===== src/rtl/crc_job_if.sv =====
// crc_job_if: requester job/data handshake and shared CRC engine bus seen by crc_job_arbiter.
interface crc_job_if;
    logic [1:0]  req;
    logic [63:0] cfg_poly;
    logic [63:0] cfg_init;
    logic [1:0]  cfg_refl;
    logic [1:0]  s_valid;
    logic [1:0]  s_ready;
    logic [1:0]  s_last;
    logic [63:0] s_data;
    logic [7:0]  s_wrl;
    logic [1:0]  done;
    logic [31:0] result;
    logic        busy;
    logic        crc_cs;
    logic [1:0]  crc_rs;
    logic [3:0]  crc_wrl;
    logic [31:0] crc_d;
    logic [31:0] crc_q;

    modport master (
        output req, cfg_poly, cfg_init, cfg_refl, s_valid, s_last, s_data, s_wrl, crc_q,
        input  s_ready, done, result, busy, crc_cs, crc_rs, crc_wrl, crc_d
    );

    modport slave (
        input  req, cfg_poly, cfg_init, cfg_refl, s_valid, s_last, s_data, s_wrl, crc_q,
        output s_ready, done, result, busy, crc_cs, crc_rs, crc_wrl, crc_d
    );
endinterface


===== src/rtl/crc_job_arbiter.sv =====
// crc_job_arbiter: round-robin arbiter sequencing two requesters' CRC jobs onto a shared engine bus.
module crc_job_arbiter (
    input logic      clk,
    input logic      rst,
    crc_job_if.slave bus
);
    typedef enum logic [2:0] {IDLE, POLY, INIT, DATA, WAIT, RESULT} state_t;
    state_t      state;
    logic        g, last_g, last, win, beat, refl;
    logic [31:0] poly, init, data;
    logic [3:0]  wrl_raw, wrl;

    always_comb begin
        win = &bus.req ? ~last_g : bus.req[1];
        refl = bus.cfg_refl[g];
        beat = state == DATA && bus.s_valid[g];
        data = g ? bus.s_data[63:32] : bus.s_data[31:0];
        wrl_raw = g ? bus.s_wrl[7:4] : bus.s_wrl[3:0];
        wrl = wrl_raw inside {4'b0001, 4'b0011} ? wrl_raw : 4'b1111;
        bus.s_ready = state == DATA ? (g ? 2'b10 : 2'b01) : 2'b00;
        bus.busy = state != IDLE;
        bus.crc_cs = beat || state inside {POLY, INIT, WAIT, RESULT};
        bus.crc_rs = state == POLY || state == WAIT ? 2'b01 :
                     beat ? {1'b1, refl} :
                     state == RESULT ? {refl, 1'b0} : 2'b00;
        bus.crc_wrl = state == POLY || state == INIT ? 4'b1111 : beat ? wrl : 4'b0000;
        bus.crc_d = state == POLY ? poly : state == INIT ? init : beat ? data : 32'h0;
    end

    // poly/init are captured at grant so later cfg changes cannot leak into the job
    always_ff @(posedge clk or posedge rst) begin
        if (rst) begin
            state <= IDLE;
            g <= 1'b0;
            last_g <= 1'b1;
            last <= 1'b0;
            poly <= 32'h0;
            init <= 32'h0;
            bus.done <= 2'b00;
            bus.result <= 32'h0;
        end else begin
            bus.done <= 2'b00;
            case (state)
                IDLE: if (|bus.req) begin
                    g <= win;
                    poly <= win ? bus.cfg_poly[63:32] : bus.cfg_poly[31:0];
                    init <= win ? bus.cfg_init[63:32] : bus.cfg_init[31:0];
                    state <= POLY;
                end
                POLY: state <= INIT;
                INIT: state <= DATA;
                DATA: if (beat) begin
                    last <= bus.s_last[g];
                    state <= WAIT;
                end
                WAIT: if (bus.crc_q[0]) state <= last ? RESULT : DATA;
                RESULT: begin
                    bus.result <= bus.crc_q;
                    bus.done <= g ? 2'b10 : 2'b01;
                    last_g <= g;
                    state <= IDLE;
                end
                default: state <= IDLE;
            endcase
        end
    end
endmodule


===== src/flat_wrapper.sv =====
// flat-port wrapper written by rule: the top's interface ports become plain ports
module crc_job_arbiter_flat 
  (clk, rst, bus_req, bus_cfg_poly, bus_cfg_init, bus_cfg_refl, bus_s_valid, bus_s_last, bus_s_data, bus_s_wrl, bus_crc_q, bus_s_ready, bus_done, bus_result, bus_busy, bus_crc_cs, bus_crc_rs, bus_crc_wrl, bus_crc_d);
  crc_job_if bus_i ();
  input logic clk;
  input logic rst;
  input wire logic [$bits(bus_i.req)-1:0] bus_req;
  input wire logic [$bits(bus_i.cfg_poly)-1:0] bus_cfg_poly;
  input wire logic [$bits(bus_i.cfg_init)-1:0] bus_cfg_init;
  input wire logic [$bits(bus_i.cfg_refl)-1:0] bus_cfg_refl;
  input wire logic [$bits(bus_i.s_valid)-1:0] bus_s_valid;
  input wire logic [$bits(bus_i.s_last)-1:0] bus_s_last;
  input wire logic [$bits(bus_i.s_data)-1:0] bus_s_data;
  input wire logic [$bits(bus_i.s_wrl)-1:0] bus_s_wrl;
  input wire logic [$bits(bus_i.crc_q)-1:0] bus_crc_q;
  output wire logic [$bits(bus_i.s_ready)-1:0] bus_s_ready;
  output wire logic [$bits(bus_i.done)-1:0] bus_done;
  output wire logic [$bits(bus_i.result)-1:0] bus_result;
  output wire logic [$bits(bus_i.busy)-1:0] bus_busy;
  output wire logic [$bits(bus_i.crc_cs)-1:0] bus_crc_cs;
  output wire logic [$bits(bus_i.crc_rs)-1:0] bus_crc_rs;
  output wire logic [$bits(bus_i.crc_wrl)-1:0] bus_crc_wrl;
  output wire logic [$bits(bus_i.crc_d)-1:0] bus_crc_d;
  assign bus_i.req = bus_req;
  assign bus_i.cfg_poly = bus_cfg_poly;
  assign bus_i.cfg_init = bus_cfg_init;
  assign bus_i.cfg_refl = bus_cfg_refl;
  assign bus_i.s_valid = bus_s_valid;
  assign bus_i.s_last = bus_s_last;
  assign bus_i.s_data = bus_s_data;
  assign bus_i.s_wrl = bus_s_wrl;
  assign bus_i.crc_q = bus_crc_q;
  assign bus_s_ready = bus_i.s_ready;
  assign bus_done = bus_i.done;
  assign bus_result = bus_i.result;
  assign bus_busy = bus_i.busy;
  assign bus_crc_cs = bus_i.crc_cs;
  assign bus_crc_rs = bus_i.crc_rs;
  assign bus_crc_wrl = bus_i.crc_wrl;
  assign bus_crc_d = bus_i.crc_d;
  crc_job_arbiter u_core (.clk(clk), .rst(rst), .bus(bus_i));
endmodule

===== config.mk =====
export PLATFORM = ihp-sg13g2
export DESIGN_NAME = crc_job_arbiter_flat
export DESIGN_NICKNAME = d
export VERILOG_FILES = /design/src/rtl/crc_job_if.sv /design/src/rtl/crc_job_arbiter.sv /design/src/flat_wrapper.sv
export SDC_FILE = /design/constraint.sdc
export NUM_CORES = 1
export LEC_CHECK = 0
export BUFFER_PORTS_ARGS = -buffer_cell sg13g2_buf_2
export CORE_AREA = 35 35 174 211
export DETAILED_ROUTE_END_ITERATION = 8
export DIE_AREA = 0 0 209 246
export PLACE_DENSITY = 0.76
export SLEW_MARGIN = 20
export SYNTH_ARGS = -nofsm -noshare
export SYNTH_HDL_FRONTEND = slang
export SYNTH_SLANG_ARGS = --single-unit

===== constraint.sdc =====
create_clock -name clk -period 3.5 [get_ports clk]
set_clock_uncertainty 0.2 [all_clocks]
set_input_delay 0.525 -clock clk [delete_from_list [all_inputs] [get_ports clk]]
set_output_delay 0.525 -clock clk [all_outputs]
set_load 0.02 [all_outputs]

=== After elaboration in Yosys (flattened, before gate mapping) ===
Cells that the tools add are included.

* Register bits after elaboration: 104
* Output and inout bits: 76
* Logic and storage cells: 61

* $lt $le $gt $ge: 1
* Eq/ne operators: 10
* Multiplexer cells: 28
* Bitwise operators: 1
* Reduce and logical (&&, ||, !) cells: 13

{| class="wikitable"
|+ Operators by type and width
! cell !! number
|-
| $mux 32 || 6
|-
| $mux 4 || 4
|-
| $pmux 3 s5 || 1
|-
| $mux 2 || 6
|-
| $mux 3 || 4
|-
| $mux 1 || 7
|-
| $eq 3x2->1 const B || 2
|-
| $eq 3x3->1 const B || 2
|-
| $reduce_and 2->1 || 3
|-
| $eq 4x1->1 const B || 1
|-
| $eq 4x2->1 const B || 1
|-
| $ne 2x1->1 const B || 2
|-
| $reduce_bool 4->1 || 1
|-
| $eq 3x1->1 const B || 1
|-
| $logic_not 3->1 || 1
|-
| $logic_or 1x1->1 || 3
|-
| $reduce_and 3->1 || 1
|-
| $reduce_bool 3->1 || 1
|-
| $lt 1x2->1 const B || 1
|-
| $ne 2x2->1 const B || 1
|-
| $reduce_bool 2->1 || 1
|-
| $reduce_or 2->1 || 1
|-
| $logic_and 1x1->1 || 1
|-
| $not 1->1 || 1
|}

=== Logic depth before layout (Yosys ltp) ===
Gate-level depths: netlist (run 1).

* Word-level depth: 6
* Mapped depth: 8
* Mapped depth without buffers: 4

=== Worst setup path after synthesis (run 1) ===
OpenSTA, ideal clock, no wires.

* Kind: input to output
* From: input port bus_s_valid[0]
* To: output port bus_crc_d[10]
* Data arrival time: 1080 ps
* Path slack: 1695 ps
* Stages: 5
* Buffers on the path: 2
* Cell sequence: mux2_1 -> nand2b_1 -> buf_8 -> buf_16 -> o21ai_1

* Word-level cells in the longest chain between the ends: 6

{| class="wikitable"
|+ Ends and longest elaborated chain
! what !! line !! text
|-
| start, declared || flat_wrapper.sv:11 || <nowiki>input wire logic [$bits(bus_i.s_valid)-1:0] bus_s_valid;</nowiki>
|-
| $mux 1 (implied by the code) (2 in a row) || crc_job_arbiter.sv:16 || <nowiki>beat = state == DATA && bus.s_valid[g];</nowiki>
|-
| $logic_and 1x1->1 || crc_job_arbiter.sv:16 ||
|-
| $mux 32 (3 in a row) || crc_job_arbiter.sv:27 || <nowiki>bus.crc_d = state == POLY ? poly : state == INIT ? init : beat ? data : 32'h0;</nowiki>
|-
| end, declared || flat_wrapper.sv:23 || <nowiki>output wire logic [$bits(bus_i.crc_d)-1:0] bus_crc_d;</nowiki>
|}

Every way passes these cells. The select of a mux whose other input is x is not followed.

=== Worst setup path in the final report (run 1) ===
* From: register u_core.state[0]
* To: output port bus_crc_d[17]

* Word-level cells in the longest chain between the ends: 5
* Elaborated cells between the ends (all ways): 7
* Those cells by class: eq/ne (3); mux (3); reduce/logical (1)

{| class="wikitable"
|+ Ends and longest elaborated chain
! what !! line !! text
|-
| start, declared || crc_job_arbiter.sv:8 || <nowiki>state_t state;</nowiki>
|-
| start signal, assigned || crc_job_arbiter.sv:56 || <nowiki>WAIT: if (bus.crc_q[0]) state <= last ? RESULT : DATA;</nowiki>
|-
| $eq 3x2->1 || crc_job_arbiter.sv:16 ||
|-
| $logic_and 1x1->1 || crc_job_arbiter.sv:16 ||
|-
| $mux 32 (2 in a row) || crc_job_arbiter.sv:27 ||
|-
| $mux 32 * || crc_job_arbiter.sv:27 ||
|}

Mark *: on every way between the ends. The rest lies on a longest branch, timed or not.

==> impl_results.md, run 1 <==
- Startpoint types: register
- Pleak: 718 nW
- Largest net degree at the start of global routing: 17
- CTS tree: done
- Drt drc: 0
- Worst EP arrival: about 1.8 ns
- Peak Freq: ~0.39 GHz
- Post-synth top flop: dfrbpq_1
- Post-Syn Area per Cell: 21.5 um2
- CP Buf/Inv Count: 4
- Synthesis-stage register bit count: 104
- Root buffer cell: buf_8
- GRT Total Usage: 8.32%
- Worst slew pin tran: 0.465 ns
- Worst setup path class: reg2out
- Place WS: 1.24 ns
- Slew headroom: between 80% and 90%
- Cell Rows: 45
- Setup Buffers After CTS: 0
- Area of the multi-input gates: around 0.0047 mm2
- Most used cell, CP: buf_1
- FF-to-FF End: u_core.bus.result[16]$_DFFE_PP0P_
- Outcome: complete, but fails checks
- Hold Crit Class: reg2reg
- Number of global-route vias before repair: ~5,300
- Post-synthesis mux area share: roughly 28%
- CP max-delay cell: nand3b_1
- Hold Path Origin: u_core.last$_DFFE_PP0P_
- Final Wtd Congestion: approximately 0.61
- # clock sinks: around 100
- Non-Filler Instances: 857
- RSZ-0062 raised after global routing: no
- Routed wire length: 33,300 um
- Vias: roughly 5,000
- Sequential fraction of the synthesis area: ~48%
- Area of the die: roughly 0.051 mm2
- Via-to-Cell Ratio: approximately 6
- Maximum VDD drop: 4.35 mV
- Floorplan core area: approximately 0.024 mm2
- Die width: 209 um
- First-pass GRT wire length: approximately 46,000 um
- WL per Instance: just under 40 um
- Post-cts resize count: 0
- Pins Over Slew Limit: 0
- Max Root-Sink Buffers: 2
- Largest family of logic cells by synthesized area: multiplexers
- Total grt overflow: 0
- Final Hold Vio Count: 0
- Area fraction in compound gates after synthesis: 10.1%
- Maximum level of the CTS H-tree: 4
- CP peak stage delay: about 0.27 ns
- Flop2flop setup slack: between 1 and 1.5 ns
- Final setup fails: 0
- Die height: roughly 250 um
- Final TNS setup: 0 ns
- Maxcap violations: 0
- Initial DRC Count: between 200 and 250
- Net Count, Synth: 734
- Worst Hold End: u_core.last$_DFFE_PP0P_
- CP Cell Sequence: buf_1 > nand3b_1 > nand2b_1 > buf_1 > buf_1 > o21ai_1 > buf_2
- CTS clock-pin slew for the worst setup and hold paths: ~0.030 ns
- Inserted Clock Buffers: 17
- Clock latency on the worst-skew pair: ~0.30 ns
- IO buf count: about 320
- First-pass DRT Iterations: 4
- Layout fillers: about 1,200
- ANT nets after route: 0
- Data required time at the worst endpoint: between 2 and 3 ns
- Crit path capture type: output pin
- Tcrit/Tclk final: between 70 and 80%
- Distinct cells, synth: 26
- Fin worst setup slack: 0.955 ns
- Final instance area: ~0.014 mm2
- Simple-Gate Fraction of Synth Area: 5.70%
- Initial antenna violation count: 0
- Nets: approximately 1,100
- Syn Std Cell Area: about 0.011 mm2
- Layout area overhead: 31.7%
- Fraction of layout instances using a drive strength above 1: between 40% and 50%
- Starting Density: between 40 and 50%
- Fin crit period: 2.54 ns
- Io pins: 318
- Max Fanout on Critical Path: 8
- Reg2reg start: u_core.state[2]$_DFFE_PP0P_
- Ys Warns: 1
- Syn Inst Count: between 400 and 500
- N_taps: 0
- Critical path's top delay family: buffers and inverters
- DPL Wire Length: about 29,000 um
- Post-DP Area: about 0.013 mm2
- # diodes: 0
- Max-fanout violation count: 1
- Power Density: about 420 mW/mm2
- Hold Buf Count CTS: 0
- XOR/XNOR Fraction of Synth Area: less than 1%
- Cell count of the worst reg-to-reg path: 7
- Hold Path Stages: 2
- Sequential cell area: around 0.0051 mm2
- Violated checks: max-fanout violations
- Placed cell count: between 800 and 900
## routing by layer
metal | vias to the layer above | wire length (um) | part of all wire, % | global-route usage, %
Metal5 | - | 36 | 0.11 | 0
Metal4 | 4 | 292 | 0.88 | 0
Metal3 | 79 | 15100 | 45 | 13.6
Metal2 | 2337 | 17900 | 54 | 20.4
Metal1 | 2583 | - | - | -
## synthesized netlist by cell type (3+ instances only)
cell type	number	share of area, %
nand2_1	6	0.41
buf_4	4	0.55
buf_8	13	2.9
nor2_1	8	0.55
buf_2	8	0.69
o21ai_1	40	3.4
inv_1	5	0.26
buf_16	6	2.6
dfrbpq_1	104	48
buf_1	11	0.76
and2_1	34	2.9
nor3_2	3	0.46
mux2_1	163	28
a22oi_1	34	3.5
nand3_1	3	0.26
a21oi_1	34	2.9
## logic make-up after synthesis
group           after synthesis
mux                         163
simple gates                 65
flops                       104
xor+xnor                      2
buf+inv                      48
compound gates              110
## report_power, final
part | switching (mW) | internal, mW | total [mW]
logic | 1.20 | 1.05 | 2.25
registers | 0.206 | 2.42 | 2.63
clock network | 0.342 | 0.691 | 1.03
## how the worst max path moves through the flow
stage	startpoint	end	slack (ns)	cells past startpoint
2_1_floorplan	rst	u_core.bus.done[0]$_DFF_PP0_	0.78	1
3_3_place_gp	u_core.state[2]$_DFFE_PP0P_	bus_crc_d[31]	1.27	8
3_5_place_dp	bus_req[0]	u_core.init[19]$_DFFE_PP0P_	1.24	7
4_1_cts	u_core.state[2]$_DFFE_PP0P_	bus_crc_d[31]	0.95	8
5_1_grt	u_core.state[0]$_DFFE_PP0P_	bus_crc_d[22]	0.79	7
6_report	u_core.state[0]$_DFFE_PP0P_	bus_crc_d[17]	0.96	7
## flip-flops by register name (all words and copies together), names as in the netlist
register / flops
u_core.bus.done: 2
u_core.bus.result: 32
u_core.g: 1
u_core.init: 32
u_core.last: 1
u_core.last_g: 1
u_core.poly: 32
u_core.state: 3
## area by class of cell
cell class / count / share of cell area [%]
clock buffer: 17 / 5.38
sequential: 104 / 36.6
multi-input combinational: 340 / 33.4
timing repair buffer: 382 / 24.1
clock inverter: 8 / 0.313
inverter: 6 / 0.247
## metrics by stage
step | power (mW) | hold WS (ns) | util [%]
after floorplan | 4.20 | 0.0626 | -
after global placement | 4.86 | 0.0738 | 55.7
after global routing | 6.19 | 0.0979 | 59.0
after detailed placement | 4.90 | 0.0776 | 55.7
after CTS | 5.96 | 0.0872 | 59.0
final | 5.92 | 0.0884 | 59.0
## cell usage in the layout (no fill, tap or decap), drive strengths merged
cell type / count
and2: 34
or2: 3
or3: 1
nor2b: 4
nor2: 8
a22oi: 34
nor3: 3
nand3: 3
buf: 399
nand2: 6
dfrbpq: 104
nand3b: 1
o21ai: 40
mux2: 163
nand2b: 2
a21o: 2
inv: 14
a21oi: 34
xnor2: 2
## worst reg2reg max path, stage by stage, from the launching register on
cell	delay, ns
dfrbpq_1	0.21
buf_1	0.18
nor2b_2	0.19
nand2_1	0.24
buf_1	0.24
buf_1	0.22
buf_1	0.23
mux2_1	0.18
Power figures use the tool's default switching activity.
==> run 2: changes to the inputs <==
--- a/config.mk
+++ b/config.mk
@@ -6,10 +6,10 @@
 export NUM_CORES = 1
 export LEC_CHECK = 0
 export BUFFER_PORTS_ARGS = -buffer_cell sg13g2_buf_2
-export CORE_AREA = 35 35 174 211
+export CORE_AREA = 35 35 175 213
 export DETAILED_ROUTE_END_ITERATION = 8
-export DIE_AREA = 0 0 209 246
-export PLACE_DENSITY = 0.76
+export DIE_AREA = 0 0 210 248
+export PLACE_DENSITY = 0.78
 export SLEW_MARGIN = 20
 export SYNTH_ARGS = -nofsm -noshare
 export SYNTH_HDL_FRONTEND = slang
==> constraint.sdc (replaced) <==
create_clock -name clk -period 2.2 [get_ports clk]
set_clock_uncertainty 0.2 [all_clocks]
set_input_delay 0.33 -clock clk [delete_from_list [all_inputs] [get_ports clk]]
set_output_delay 0.33 -clock clk [all_outputs]
set_load 0.02 [all_outputs]
==> impl_results.md, run 2 (synthesis results as in run 1) <==
- Sequential cell area: approximately 0.0051 mm2
- IO buf count: around 320
- Vias: 5,083
- Final Wtd Congestion: a little over 0.6
- Largest regs: u_core.bus.result: 32 flops, u_core.init: 32 flops, u_core.poly: 32 flops
- Most common cell after layout, fill and taps aside: buf_2
- GRT busiest layer: Metal2
- Tcrit/Tclk final: between 90% and 100%
- Io pins: approximately 320
- ANT nets after route: 0
- Violated checks: max-fanout violations
- Nets: 1,119
- CTS clock-pin slew for the worst setup and hold paths: around 0.030 ns
- Power share of the combinational group: approximately two fifths
- Most frequent cells in the layout: 323 x buf_2, 163 x mux2_1, 104 x dfrbpq_1
- Layout area overhead: 35.0%
- Startpoint types: register
- Largest net degree at the start of global routing: 17
- Grt Metal2 use: just under 20%
- Max Root-Sink Buffers: 2
- Clock latency on the worst-skew pair: roughly 0.29 ns
- Maximum VDD drop: 5.10 mV
- Worst EP arrival: 1.53 ns
- Non-Filler Instances: 883
- Worst slew pin tran: between 0.4 and 0.5 ns
- Area of the multi-input gates: 0.00466 mm2
- Hold Slack: 0.0320 ns
- Number of global-route vias before repair: between 5,000 and 6,000
- Routed wire length: about 34,000 um
- Fraction of layout instances using a drive strength above 1: between 30% and 40%
- CP peak stage delay: approximately 0.25 ns
- Sw Share: 29.7%
- Root buffer cell: buf_8
- Final core utilization: roughly three fifths
- Floorplan core area: roughly 0.024 mm2
- Die height: 248 um
- # clock sinks: 104
- WL per Instance: around 38 um
- Die width: 210 um
- CP max-delay cell: dfrbpq_1
- N_taps: 0
- Via-to-Cell Ratio: 5.76
- Max Fanout on Critical Path: 8
- Starting Density: between 40 and 50%
- Internal power: approximately 6.7 mW
- # diodes: 0
- Initial DRC Count: around 240
- Worst setup path class: reg2out
- CTS tree: done
- Hold Crit Class: in2reg
- Slew headroom: 82.8%
- Design Power: approximately 9.5 mW
- GRT Total Usage: 8.22%
- Layout fillers: about 1,300
- RSZ-0062 raised after global routing: no
- Seq pwr share: between 40% and 50%
- Total grt overflow: 0
- Pleak: between 700 and 800 nW
- Metal3 Resource Use GR: between 10 and 15%
- Net Sw Power: 2.83 mW
- Data required time at the worst endpoint: around 1.7 ns
- First-pass GRT wire length: about 46,000 um
- Final setup fails: 0
- Pins Over Slew Limit: 0
- Placed cell count: between 800 and 900
- Final TNS setup: 0 ns
- Power Density: about 670 mW/mm2
- Drt drc: 0
- Fin crit period: 2.06 ns
- First-pass DRT Iterations: 4
- CP Cell Sequence: buf_2 > nand3b_1 > nand2b_1 > buf_2 > buf_1 > o21ai_1 > buf_2
- Flop2flop setup slack: approximately 0.59 ns
- Maximum level of the CTS H-tree: 4
- Outcome: complete, but fails checks
- Initial antenna violation count: 0
- DPL Wire Length: 29,200 um
- Clk network pwr share: between 15 and 20%
- Maxcap violations: 0
- Cell Rows: 46
- Peak Freq: approximately 0.49 GHz
- Area of the die: between 0.05 and 0.06 mm2
- Final Hold Vio Count: 0
- Crit path capture type: output pin
- Most used cell, CP: buf_2
- Metal4 Use GR: 0%
- Max-fanout violation count: 1
- Inserted Clock Buffers: 17
run 2: cell types whose count changed in the layout (fill, tap and decap cells not counted), sizes merged:
cell,before,now
buf,399,416
dlygate4sd3,0,9
run 2: final cells by class:
type                            count  share of cell area (%)
Clock buffer                       17                    5.25
Clock inverter                      8                   0.305
Inverter                            6                   0.254
Multi-Input combinational cell    340                    32.6
Sequential cell                   104                    35.7
Timing Repair Buffer              408                    25.9
run 2: routing by layer:
layer / vias up / wire (um) / part of all wire (%)
Metal2: 2375 / 17600 / 52
Metal5: - / 5 / 0.015
Metal1: 2642 / - / -
Metal3: 64 / 15900 / 47
Metal4: 2 / 417 / 1.2
run 2: worst max-delay path: cells and delay by family (launching register included):
kind	cells	cell delay, ns
AO/OA/AOI/OAI	1	0.13
buffers and inverters	4	0.59
flip-flops	1	0.25
AND/OR/NAND/NOR	2	0.28
run 2: power by group through the flow:
| stage | logic [mW] | clock network [mW] | registers (mW) |
|---|---|---|---|
| 2_1_floorplan | 2.39 | 0 | 4.28 |
| 3_3_place_gp | 3.62 | 0 | 4.20 |
| 3_5_place_dp | 3.66 | 0 | 4.22 |
| 4_1_cts | 3.68 | 1.67 | 4.21 |
| 5_1_grt | 3.97 | 1.74 | 4.27 |
| 6_report | 3.69 | 1.65 | 4.20 |
run 2: worst paths after layout:
path                                              from                           endpoint  depth (start not counted)
setup / recovery           u_core.state[1]$_DFFE_PP0P_                      bus_crc_d[13]                          7
setup reg to reg           u_core.state[2]$_DFFE_PP0P_  u_core.bus.result[11]$_DFFE_PP0P_                          5
hold / removal                           bus_crc_q[16]  u_core.bus.result[16]$_DFFE_PP0P_                          2
max in group asynchronous                          rst  u_core.bus.result[31]$_DFFE_PP0P_                          4
min in group asynchronous                          rst  u_core.bus.result[11]$_DFFE_PP0P_                          2
hold reg to reg                u_core.last$_DFFE_PP0P_            u_core.last$_DFFE_PP0P_                          2
run 2: through the flow:
step                      instance area [um2]  setup slack (ns)
after floorplan                         10600             0.552
after global placement                  13300             0.398
after detailed placement                13300             0.378
after CTS                               14100            0.0571
after global routing                    14300           0.00215
final                                   14300             0.140
run 2: what timing repair did:
item / CTS / global route
gates resized for setup: 0 / 2
setup buffers: 0 / 3
setup endpoints to repair: 0 / 28
hold buffers: 0 / 9
endpoints found under the hold margin: 0 / 9
==> run 3: changes to the inputs <==
--- a/config.mk
+++ b/config.mk
@@ -9,7 +9,7 @@
 export CORE_AREA = 35 35 175 213
 export DETAILED_ROUTE_END_ITERATION = 8
 export DIE_AREA = 0 0 210 248
-export PLACE_DENSITY = 0.78
+export PLACE_DENSITY_LB_ADDON = 0.15
 export SLEW_MARGIN = 20
 export SYNTH_ARGS = -nofsm -noshare
 export SYNTH_HDL_FRONTEND = slang
==> impl_results.md, run 3 (synthesis results as in run 1) <==
- Worst EP arrival: around 1.5 ns
- Final setup fails: 0
- Peak Freq: 0.488 GHz
- Total grt overflow: 0
- Sequential cell area: 0.00509 mm2
- Initial antenna violation count: 0
- Power share of the combinational group: just under 40%
- Number of global-route vias before repair: between 5,000 and 6,000
- Root buffer cell: buf_8
- Outcome: complete, but fails checks
- Fin crit period: between 2 and 2.5 ns
- GRT Total Usage: 8.36%
- Pleak: around 750 nW
- Maximum level of the CTS H-tree: 4
- Worst setup path class: reg2out
- Maximum VDD drop: 12.3 mV
- Final Hold Vio Count: 0
- CTS tree: done
- Data required time at the worst endpoint: between 1.5 and 2 ns
- Clock latency on the worst-skew pair: about 0.3 ns
- Seq pwr share: approximately 44%
- Internal power: 6.70 mW
- Largest regs: u_core.bus.result: 32 flops, u_core.init: 32 flops, u_core.poly: 32 flops
- Clk network pwr share: roughly 17%
- Final Wtd Congestion: 0.617
- Design Power: 9.49 mW
- Max-fanout violation count: 1
- # diodes: 0
- Inserted Clock Buffers: 17
- Worst slew pin tran: between 0.2 and 0.3 ns
- Final TNS setup: 0 ns
- Die height: approximately 250 um
- Slew headroom: between 80% and 90%
- IO buf count: around 320
- Most frequent cells in the layout: 335 x buf_2, 163 x mux2_1, 104 x dfrbpq_1
- Starting Density: between 40% and 50%
- Violated checks: max-fanout violations
- Die width: between 200 and 250 um
- Cell Rows: 46
- Fraction of layout instances using a drive strength above 1: 41.8%
- Hold Slack: around 0.026 ns
- Initial DRC Count: ~320
- First-pass DRT Iterations: 4
- Via-to-Cell Ratio: 5.93
- WL per Instance: slightly below 40 um
- DPL Wire Length: 29,600 um
- N_taps: 0
- Pins Over Slew Limit: 0
- Largest net degree at the start of global routing: 17
- Wl on Metal2: between 15,000 and 20,000 um
- Tcrit/Tclk final: between 90% and 100%
- Startpoint types: register
- Max Fanout on Critical Path: 8
- Floorplan core area: approximately 0.024 mm2
- Power Density: 670 mW/mm2
- Routed wire length: approximately 34,000 um
- Sw Share: ~30%
- Area of the multi-input gates: around 0.0047 mm2
- Metal3 wire len: between 15,000 and 20,000 um
- ANT nets after route: 0
- Crit path capture type: output pin
- RSZ-0062 raised after global routing: no
- Net Sw Power: between 2 and 3 mW
- Metal4 Wirelength: between 900 and 1000 um
- Hold Crit Class: in2reg
- CTS clock-pin slew for the worst setup and hold paths: 0.03 ns
- Layout fillers: 1,274
- Maxcap violations: 0
- Nets: 1,112
- Layout area overhead: 33.9%
- Max Root-Sink Buffers: 2
- Most common cell after layout, fill and taps aside: buf_2
- Drt drc: 0
- First-pass GRT wire length: ~46,000 um
- Flop2flop setup slack: 0.61 ns
- Io pins: 318
- Area of the die: around 0.052 mm2
- Vias: between 5,000 and 6,000
- # clock sinks: around 100
==> run 3: cell count changes in the layout (fill, tap and decap cells not counted) <==
cell / delta
buf_2: +12
buf_8: -3
buf_1: -13
dlygate4sd3_1: -8
buf_4: +5
==> run 3: path summary, 6_finish.rpt <==
| path | endpoint | depth (start not counted) | start |
|---|---|---|---|
| min | u_core.bus.result[28]$_DFFE_PP0P_ | 2 | bus_crc_q[28] |
| min in group asynchronous | u_core.bus.done[0]$_DFF_PP0_ | 2 | rst |
| max in group asynchronous | u_core.init[16]$_DFFE_PP0P_ | 5 | rst |
| max | bus_crc_d[22] | 9 | u_core.state[1]$_DFFE_PP0P_ |
| min reg2reg | u_core.last$_DFFE_PP0P_ | 2 | u_core.last$_DFFE_PP0P_ |
| max reg2reg | u_core.poly[12]$_DFFE_PP0P_ | 6 | u_core.last_g$_DFFE_PP1P_ |
==> run 3: what timing repair did <==
action                                  in CTS  in global routing
setup buffers                                0                  3
hold buffers                                 0                  1
endpoints found under the setup margin       0                 21
endpoints found under the hold margin        0                  1
resized for setup                            0                  2
==> run 3: layer usage <==
layer | part of all wire (%) | GRT usage, % | vias up
Metal1 | - | - | 2624
Metal4 | 2.8 | 0.133 | 0
Metal5 | 0 | 0 | -
Metal2 | 51 | 20.3 | 2447
Metal3 | 46 | 13.7 | 124
==> run 3: area by class of cell <==
cell class | count | share of cell area, %
flip-flops and latches | 104 | 36.0
multi-input cells | 340 | 32.9
repair buffers | 401 | 25.3
clock buffers | 17 | 5.29
clock inverters | 8 | 0.308
inverters | 6 | 0.256
==> run 3: metrics by stage <==
| stage | utilization (%) | worst slack, ns | area (um2) | std cells |
|---|---|---|---|---|
| floorplan | - | 0.552 | 10600 | 492 |
| global placement | 54.9 | 0.356 | 13300 | 847 |
| detailed placement | 54.9 | 0.351 | 13300 | 847 |
| CTS | 58.1 | 0.0160 | 14100 | 872 |
| global route | 58.3 | 0.0224 | 14200 | 876 |
| finish | 58.3 | 0.152 | 14200 | 876 |
==> run 3: critical path, stage by stage, from the launching register on <==
cell and delay, ns:
dfrbpq_1 0.24, buf_1 0.16, inv_1 0.06, nor3_2 0.09, buf_2 0.12, buf_1 0.10
buf_2 0.14, a22oi_1 0.09, o21ai_1 0.07, buf_2 0.14
==> run 3: power groups by stage <==
| stage | Sequential (mW) | Clock [mW] | Combinational (mW) |
|---|---|---|---|
| 5_1_grt | 4.28 | 1.73 | 3.96 |
| 6_report | 4.20 | 1.64 | 3.65 |
| 3_5_place_dp | 4.22 | 0 | 3.67 |
| 3_3_place_gp | 4.22 | 0 | 3.60 |
| 2_1_floorplan | 4.28 | 0 | 2.39 |
| 4_1_cts | 4.21 | 1.67 | 3.68 |
